## src/rtl/alu_input_sequencer.sv

```systemverilog
// -----------------------------------------------------------------------------
// alu_input_sequencer
//
// Front-end control for the registered ALU datapath. Two raw pushbuttons
// (enter, undo) are synchronised, debounced and edge-detected, then drive a
// small step machine that walks the operator through A -> B -> OpCode ->
// result. The machine issues one-cycle load strobes to the datapath and shows
// the current step on four one-hot LEDs.
//
// Handshake: there is no valid/ready pair here. Each strobe output is a
// single-cycle pulse that the datapath must act on in that same cycle; at most
// one strobe is high in any cycle.
//
// Ports
//   clock       in   system clock, rising edge
//   reset       in   asynchronous, active-high; clears all state
//   btn_enter   in   raw pushbutton, asynchronous, high = pressed
//   btn_undo    in   raw pushbutton, asynchronous, high = pressed
//   load_A      out  strobe: capture data_in into A
//   load_B      out  strobe: capture data_in into B
//   load_Op     out  strobe: capture data_in[1:0] into OpCode
//   updateRes   out  strobe: capture ALU Result/Flags
//   state_leds  out  one-hot step indicator {RES,OP,B,A}
//
// Parameters
//   DEBOUNCE_CYCLES  consecutive stable cycles before a button level is
//                    accepted (must be >= 2)
// -----------------------------------------------------------------------------
module alu_input_sequencer #(
   parameter int DEBOUNCE_CYCLES = 200000
) (
   input  logic       clock,
   input  logic       reset,
   input  logic       btn_enter,
   input  logic       btn_undo,
   output logic       load_A,
   output logic       load_B,
   output logic       load_Op,
   output logic       updateRes,
   output logic [3:0] state_leds
);

   localparam int            CW      = $clog2(DEBOUNCE_CYCLES);
   localparam logic [CW-1:0] CNT_MAX = CW'(DEBOUNCE_CYCLES - 1);

   // Bit 0 carries the enter path, bit 1 the undo path; both are identical.
   logic [1:0]    sync1_q, sync1_d;
   logic [1:0]    sync2_q, sync2_d;
   logic [1:0]    db_level_q, db_level_d;
   logic [1:0]    db_prev_q, db_prev_d;
   logic [CW-1:0] cnt_q [2];
   logic [CW-1:0] cnt_d [2];
   logic [1:0]    press;
   logic          enter_p;
   logic          undo_p;

   // Synchroniser, debounce counter and edge detector for both buttons.
   always_comb begin
      sync1_d    = {btn_undo, btn_enter};
      sync2_d    = sync1_q;
      db_level_d = db_level_q;
      db_prev_d  = db_level_q;
      for (int i = 0; i < 2; i++) begin
         cnt_d[i] = '0;
         // The counter only runs while the synchronised input disagrees with
         // the accepted level; any bounce back to agreement restarts it.
         if (sync2_q[i] != db_level_q[i]) begin
            if (cnt_q[i] == CNT_MAX) begin
               db_level_d[i] = sync2_q[i];
            end else begin
               cnt_d[i] = cnt_q[i] + CW'(1);
            end
         end
      end
   end

   always_ff @(posedge clock or posedge reset) begin
      if (reset) begin
         sync1_q    <= '0;
         sync2_q    <= '0;
         db_level_q <= '0;
         db_prev_q  <= '0;
         cnt_q[0]   <= '0;
         cnt_q[1]   <= '0;
      end else begin
         sync1_q    <= sync1_d;
         sync2_q    <= sync2_d;
         db_level_q <= db_level_d;
         db_prev_q  <= db_prev_d;
         cnt_q[0]   <= cnt_d[0];
         cnt_q[1]   <= cnt_d[1];
      end
   end

   // One-cycle pulse on the debounced rising edge only.
   assign press = db_level_q & ~db_prev_q;

   // Simultaneous presses cancel each other out.
   assign enter_p = press[0] & ~press[1];
   assign undo_p  = press[1] & ~press[0];

   typedef enum logic [2:0] {
      S_A   = 3'd0,
      S_B   = 3'd1,
      S_OP  = 3'd2,
      S_UPD = 3'd3,
      S_RES = 3'd4
   } state_t;

   state_t state_q;

   always_ff @(posedge clock or posedge reset) begin
      if (reset) begin
         state_q    <= S_A;
         load_A     <= 1'b0;
         load_B     <= 1'b0;
         load_Op    <= 1'b0;
         updateRes  <= 1'b0;
         state_leds <= 4'b0001;
      end else begin
         load_A    <= 1'b0;
         load_B    <= 1'b0;
         load_Op   <= 1'b0;
         updateRes <= 1'b0;
         case (state_q)
            S_A: begin
               if (enter_p) begin
                  load_A     <= 1'b1;
                  state_q    <= S_B;
                  state_leds <= 4'b0010;
               end
            end
            S_B: begin
               if (enter_p) begin
                  load_B     <= 1'b1;
                  state_q    <= S_OP;
                  state_leds <= 4'b0100;
               end else if (undo_p) begin
                  state_q    <= S_A;
                  state_leds <= 4'b0001;
               end
            end
            S_OP: begin
               if (enter_p) begin
                  load_Op    <= 1'b1;
                  state_q    <= S_UPD;
                  state_leds <= 4'b1000;
               end else if (undo_p) begin
                  state_q    <= S_B;
                  state_leds <= 4'b0010;
               end
            end
            S_UPD: begin
               // One cycle after load_Op so the OpCode register has settled
               // before the result is captured. Presses here are dropped.
               updateRes  <= 1'b1;
               state_q    <= S_RES;
               state_leds <= 4'b1000;
            end
            S_RES: begin
               if (enter_p) begin
                  state_q    <= S_A;
                  state_leds <= 4'b0001;
               end else if (undo_p) begin
                  state_q    <= S_OP;
                  state_leds <= 4'b0100;
               end
            end
            default: begin
               state_q    <= S_A;
               state_leds <= 4'b0001;
            end
         endcase
      end
   end

endmodule

```

## config.mk

```make
export PLATFORM = ihp-sg13g2
export DESIGN_NAME = alu_input_sequencer
export DESIGN_NICKNAME = d
export VERILOG_FILES = /design/src/rtl/alu_input_sequencer.sv
export SDC_FILE = /design/constraint.sdc
export NUM_CORES = 1
export LEC_CHECK = 0
export BUFFER_PORTS_ARGS = -buffer_cell sg13g2_buf_2
export CORE_AREA = 35 35 124 127
export CTS_BUF_LIST = sg13g2_buf_8
export CTS_CLUSTER_SIZE = 6
export DETAILED_ROUTE_END_ITERATION = 12
export DIE_AREA = 0 0 159 162
export PLACE_DENSITY = 0.9
export SLEW_MARGIN = 40
export SYNTH_ARGS = -nofsm -noshare
export SYNTH_HDL_FRONTEND = slang
export SYNTH_SLANG_ARGS = --single-unit
```

## constraint.sdc

```tcl
create_clock -name clock -period 3.4 [get_ports clock]
set_clock_uncertainty 0.2 [all_clocks]
set_input_delay 0.17 -clock clock [delete_from_list [all_inputs] [get_ports clock]]
set_output_delay 0.17 -clock clock [all_outputs]
set_load 0.005 [all_outputs]
```

==> results of run 1 <==
final timing paths:
check | start | end | slack [ns] | depth (start not counted)
worst max-delay path | cnt_q[0]$_DFF_PP0_ | cnt_q[11]$_DFF_PP0_ | 1.85 | 5
worst min-delay path | sync1_q[0]$_DFF_PP0_ | sync2_q[0]$_DFF_PP0_ | -0.00006 | 0
worst max register to register | cnt_q[0]$_DFF_PP0_ | cnt_q[11]$_DFF_PP0_ | 1.85 | 5
worst min register to register | sync1_q[0]$_DFF_PP0_ | sync2_q[0]$_DFF_PP0_ | -0.00006 | 0
max in group asynchronous | reset | cnt_q[16]$_DFF_PP0_ | 2.19 | 5
min in group asynchronous | reset | cnt_q[18]$_DFF_PP0_ | 0.14 | 2
sequential cells by signal, summed over array words and instances, names as in the netlist:
signal      flops
cnt_q          36
state_leds      4
state_q         3
db_level_q      2
db_prev_q       2
sync1_q         2
sync2_q         2
load_A          1
load_B          1
load_Op         1
updateRes       1
cell usage after synthesis:
cell	number	area (um^2)
a21o_1	1	12.7
a21oi_1	4	36.3
a22oi_1	5	54.2
and2_1	5	45.4
and3_1	1	12.7
and4_1	1	14.5
buf_1	7	50.8
dfrbpq_1	55	2690
inv_1	10	54.4
mux2_1	1	18.1
mux2_2	1	20.0
nand2_1	17	123
nand2b_1	4	36.3
nand2b_2	1	14.5
nand3_1	11	99.8
nand3b_1	1	12.7
nand4_1	11	120
nor2_1	49	356
nor2b_1	1	9.07
nor3_1	10	90.7
nor3_2	2	32.7
nor4_1	4	43.5
nor4_2	1	21.8
o21ai_1	8	72.6
or2_1	1	9.07
or3_1	1	12.7
xnor2_1	15	218
xor2_1	22	319
layout by cell type (no fill, tap or decap), types with 11 or more instances in the layout:
| master | count |
|---|---|
| nand3_1 | 11 |
| buf_1 | 14 |
| buf_2 | 11 |
| nand4_1 | 11 |
| inv_1 | 11 |
| nand2_1 | 17 |
| dfrbpq_1 | 55 |
| xor2_1 | 22 |
| xnor2_1 | 15 |
| nor2_1 | 49 |
where the power goes:
part	total, W	internal [W]	switching (W)
registers	0.000886	0.000882	0.00000426
logic	0.0000232	0.00000830	0.0000149
clock network	0.000344	0.000196	0.000148
layer usage:
layer | up-vias | track usage, % | share of wire (%) | routed length [um]
Metal2 | 769 | 9.33 | 56 | 3610
Metal3 | 53 | 5.07 | 41 | 2640
Metal4 | 0 | 0 | 3.2 | 207
Metal1 | 939 | - | - | -
Metal5 | - | 0 | 0 | 0
layout make-up:
class	count	share of cell area, %
Timing Repair Buffer	28	4.99
Inverter	10	1.08
Multi-Input combinational cell	178	35.9
Clock inverter	1	0.108
Sequential cell	55	53.6
Clock buffer	9	4.23
cell families (layout without fill, tap and decap cells):
logic type | Yosys count | in the layout | share of synthesized area, %
and+or+nand+nor | 121 | 121 | 22.9
DFF | 55 | 55 | 58.5
xor gates and xnor gates | 37 | 37 | 11.7
AOI/OAI and AO/OA | 18 | 18 | 3.82
buffers and inverters | 17 | 48 | 2.29
muxes | 2 | 2 | 0.827
metrics by stage:
step                hold slack [ns]  total power, W
detailed placement          -0.0135        0.000916
floorplan                   -0.0164        0.000909
CTS                         0.00327         0.00126
global placement            -0.0144        0.000915
global route                0.00933         0.00129
finish                   -0.0000562         0.00125
==> results.toml, run 1 <==
[clock_network]
cts_setup_buffers = 0
cts-resized-gates = 0
cts_made_buffers = 9
hold_buffers = 3
cts_sinks = 55
insertion_delay_ns = 0.17
cts_tree = "built"
ctsHtreeMaxLevel = 3
clk_pin_slew_ns = 0.03
cts_buffer_depth = 2
cts_root_buf = "buf_8"

[final_layout]
fillers = 367
instances_no_fill = 281
drive_gt1_share_pct = 8.90
multi_input_area_um2 = 1810
layout.nets = 286
antenna_cells = 0
syn2layout_area_growth_pct = 9.06
regArea_um2 = 2690
final_util_pct = 65.1
design_area_um2 = 5020

[placement]
place_ws_ns = 1.87
dpl.hpwl_um = 4800
numPortBuffers = 11
place.gp.congestion = 0.485
place_inst = 268
place_area_um2 = 4760

[timing]
rsz0062_at_grt = "false"
worst_slew_pin_slew_ns = 0.358
finalCritPeriodShare_pct = 45.5
drv_slew = 0
final-hold-violation-count = 1
max_freq_mhz = 647
hold_slack_ns = -0.0000562
setup-tns-final_ns = 0
fin_ws_ns = 1.85
period_minus_slack_ns = 1.55
setup_violations = 0
drv_fanout = 0
slew_headroom_pct = 85.7

[drt]
drc = 0
ant_nets = 0
avgRoutedWirePerCell_um = 23.0
viasPerCell = 6.27
via_count = 1761
drtPass1Iterations = 4
drtIter0Drc = 109
drt_wl_total_um = 6450

[flow_run]
cap_violations = 0

[floorplan]
rows = 23
die_area_um2 = 25800
die_width_um = 159
die_y_um = 162
initial_core_util_pct = 59.6
io_pins = 12
tap_cells = 0
design.core.area_um2 = 7720

[worst_setup_path]
end_kind = "flip-flop"
critPathMaxFanout = 6
cp_top_family = "simple AND/OR/NAND/NOR gates"
start_kind = "flip-flop"
crit_arrival_ns = 1.40
worstPathCellList = "nand4_1 > nor3_1 > nand4_1 > nand2_1 > nor2_1"
required_ns = 3.25
crit_path_frequent_cell = "nand4_1"
crit_buf_inv = 0
critical_path_class = "reg -> reg"
crit_slowest_cell = "nand4_1"
cpPeakStageDelay_ns = 0.27

[synthesis]
synthCells = 250
synth_nets = 254
ys_seq_area_share_pct = 58.5
yosysUniqueCellTypes = 28
ys.warnings.count = 1
netlist_area_um2 = 4600
postSynthAreaPerCell_um2 = 18.4
ys_ff_latch = 55

[global_routing]
grt_pass1_vias = 1767
antenna_found_initial = 0
grt-ovfl-total = 0
grt_pass1_wl_um = 10600
track_usage_pct = 3.48
grt_max_degree = 9

[power_and_ir_drop]
power_density_nw_per_um2 = 250
peakVddDrop_uv = 1720
p_leak_nw = 194

[run_status]
status = "finished, violations left"
violations = "negative hold slack"

[min_path]
min_path_type = "reg -> reg"
Note: power is estimated with default switching activity, not from simulation.
==> run 2, diff against run 1 <==
--- a/config.mk
+++ b/config.mk
@@ -5,12 +5,13 @@
 export SDC_FILE = /design/constraint.sdc
 export NUM_CORES = 1
 export LEC_CHECK = 0
+export ABC_AREA = 1
 export BUFFER_PORTS_ARGS = -buffer_cell sg13g2_buf_2
-export CORE_AREA = 35 35 124 127
+export CORE_AREA = 35 35 122 125
 export CTS_BUF_LIST = sg13g2_buf_8
 export CTS_CLUSTER_SIZE = 6
 export DETAILED_ROUTE_END_ITERATION = 12
-export DIE_AREA = 0 0 159 162
+export DIE_AREA = 0 0 157 160
 export PLACE_DENSITY = 0.9
 export SLEW_MARGIN = 40
 export SYNTH_ARGS = -nofsm -noshare
==> constraint.sdc (replaced) <==
create_clock -name clock -period 1.6 [get_ports clock]
set_clock_uncertainty 0.2 [all_clocks]
set_input_delay 0.08 -clock clock [delete_from_list [all_inputs] [get_ports clock]]
set_output_delay 0.08 -clock clock [all_outputs]
set_load 0.005 [all_outputs]
==> run 2 against run 1 <==
Critical endpoint is now cnt_q[17]$_DFF_PP0_. Global-route usage is 0.25 points higher. Largest cell class unchanged. Core utilization is 3.2 points higher. Sequential power is 110% higher. Die area is 2.5% lower. Synthesized area is 5.3% lower. Power is 110% higher. Routed wire length is 14% higher. The run ends with negative setup slack unresolved. Critical path depth is 5 higher.
==> results.toml, run 2 <==
[floorplan]
die_y_um = 160
io_pins = 12
tap_cells = 0
rows = 23
die_area_um2 = 25100
die_width_um = 157
design.core.area_um2 = 7550
initial_core_util_pct = 57.7

[final_layout]
drive_gt1_share_pct = 18.9
mostFrequentLayoutCells = "dfrbpq_1, nor2_1, inv_1, buf_1, nor3_1"
final_util_pct = 68.2
layout_commonest_cell = "dfrbpq_1"
syn2layout_area_growth_pct = 18.2
layout.nets = 327
antenna_cells = 0
regMostFlops = "cnt_q"
fillers = 298
multi_input_area_um2 = 1480
largest_reg_flops = 36
instances_no_fill = 322
regArea_um2 = 2700
top_regs = "cnt_q: 36 flops, state_leds: 4 flops, state_q: 3 flops"

[synthesis]
synthSimpleGateAreaFrac_pct = 28.2
yosys-top-cells-count = "dfrbpq_1, nor2_1, inv_1"
synth_comb_area_leader = "simple AND/OR/NAND/NOR gates"
synth-compound-area-share_pct = 2.70
postSynthAreaPerCell_um2 = 17.0
synth_xor_area_share_pct = 0.666
ys_dominant_reg_cell = "dfrbpq_1"
synthCells = 256
ys_seq_area_share_pct = 61.8
ys.warnings.count = 1
synth_nets = 260
netlist_area_um2 = 4360
synth_top_area_share_pct = 61.8
synth_area_leader_cell = "dfrbpq_1"
yosysUniqueCellTypes = 24
ys_ff_latch = 55
yosysMostFrequentCell = "dfrbpq_1"
synth_mux_area_share_pct = 0.832
synth.area.top_cells = "dfrbpq_1, nor3_1, nor2_1, inv_1, nand2_1"

[timing]
rsz0062_at_grt = "true"
fin_ws_ns = -0.137
worst_slew_pin_slew_ns = 0.339
finalCritPeriodShare_pct = 109
drv_fanout = 0
setup-tns-final_ns = -0.755
max_freq_mhz = 576
final-hold-violation-count = 0
drv_slew = 0
slew_headroom_pct = 86.5
setup_violations = 9
period_minus_slack_ns = 1.74

[drt]
avgRoutedWirePerCell_um = 22.9
drtPass1Iterations = 4
via_count = 2018
drt_wl_total_um = 7370
drc = 0
drtIter0Drc = 145
ant_nets = 0
viasPerCell = 6.27

[placement]
place_inst = 282
place.gp.congestion = 0.489
numPortBuffers = 11
dpl.hpwl_um = 4560
place_ws_ns = -0.0845

[worst_setup_path]
end_kind = "flip-flop"
crit_slowest_cell = "dfrbpq_2"
crit_path_frequent_cell = "nor3_2"
critPathMaxFanout = 3
critical_path_class = "reg -> reg"
crit_arrival_ns = 1.59
start_kind = "flip-flop"
required_ns = 1.45
reg2reg_depth = 10
cpPeakStageDelay_ns = 0.20
worstPathCellList = "nand2_2 > nor3_2 > nand4_1 > nor3_2 > nand4_1 > nor3_2 > buf_2 > nand3_1 > nand2b_1 > nor2b_2"

[flow_run]
cap_violations = 0

[run_status]
status = "finished, violations left"
violations = "negative setup slack"

[clock_network]
cts_tree = "built"
clk_pin_slew_ns = 0.03
cts_made_buffers = 9
cts_root_buf = "buf_8"
cts_sinks = 55
insertion_delay_ns = 0.17
cts_buffer_depth = 2
ctsHtreeMaxLevel = 3

[global_routing]
antenna_found_initial = 0
track_usage_pct = 3.73
grt_pass1_vias = 1861
grt_max_degree = 9
grt_pass1_wl_um = 10900
grt-ovfl-total = 0

[power_and_ir_drop]
power_density_nw_per_um2 = 519
p_leak_nw = 190
peakVddDrop_uv = 2720

[min_path]
min_path_type = "in -> async"
[run 2: cell types whose count changed in the layout (fill, tap and decap cells not counted), sizes merged, moves of 6 or more]
cell,change
xor2,-21
buf,+29
inv,+34
nand3,-6
nor3,+33
xnor2,-14
[run 2: cell families after synthesis]
family / after synthesis
DFF: 55
muxes: 2
AOI/OAI and AO/OA: 12
and+or+nand+nor: 139
buffers and inverters: 46
xor gates and xnor gates: 2
[run 2: worst max-delay path: cells and delay by family (launching register included)]
| kind | cells | cell delay, ns |
|---|---|---|
| simple gates | 9 | 1.10 |
| flops | 1 | 0.20 |
| buf+inv | 1 | 0.12 |
[run 2: where the power goes]
group | internal (W) | total, W | switching [W]
Clock | 0.000416 | 0.000736 | 0.000320
Combinational | 0.0000212 | 0.0000577 | 0.0000365
Sequential | 0.00187 | 0.00188 | 0.00000571
[run 2: repair_timing]
item | 4_1_cts | 5_1_grt
hold buffers | 4 | 0
setup buffers | 6 | 21
gates resized for setup | 4 | 23
endpoints found under the hold margin | 4 | 0
endpoints found under the setup margin | 4 | 11
pin swaps | 4 | 8
[run 2: metrics by stage]
stage | cell area (um^2) | hold WS (ns) | power (W)
2_1_floorplan | 4360 | -0.0878 | 0.00192
3_3_place_gp | 4580 | -0.0276 | 0.00194
3_5_place_dp | 4580 | -0.0277 | 0.00194
4_1_cts | 4940 | 0.0511 | 0.00267
5_1_grt | 5150 | 0.0502 | 0.00274
6_report | 5150 | 0.0496 | 0.00267
[run 2: final timing paths]
check                                          start                      to  slack [ns]
min in group clock         db_level_q[0]$_DFFE_PP0P_  db_prev_q[0]$_DFF_PP0_        0.05
max in group asynchronous                      reset        load_B$_DFF_PP0_        0.77
hold reg to reg            db_level_q[0]$_DFFE_PP0P_  db_prev_q[0]$_DFF_PP0_        0.05
setup reg to reg                  cnt_q[0]$_DFF_PP0_     cnt_q[17]$_DFF_PP0_       -0.14
setup / recovery                  cnt_q[0]$_DFF_PP0_     cnt_q[17]$_DFF_PP0_       -0.14
hold / removal                                 reset    sync1_q[0]$_DFF_PP0_        0.05
[run 2: final cells by class]
class | count | area share, %
flip-flops and latches | 55 | 52.4
multi-input cells | 155 | 28.7
repair buffers | 58 | 9.79
inverters | 44 | 4.86
clock buffers | 9 | 4.12
clock inverters | 1 | 0.106
[run 2: routing by layer]
layer	routed length [um]	global-route usage, %	vias up
Metal1	-	-	1011
Metal3	2920	5.29	100
Metal2	3840	9.76	907
Metal5	0	0	-
Metal4	607	0.313	0
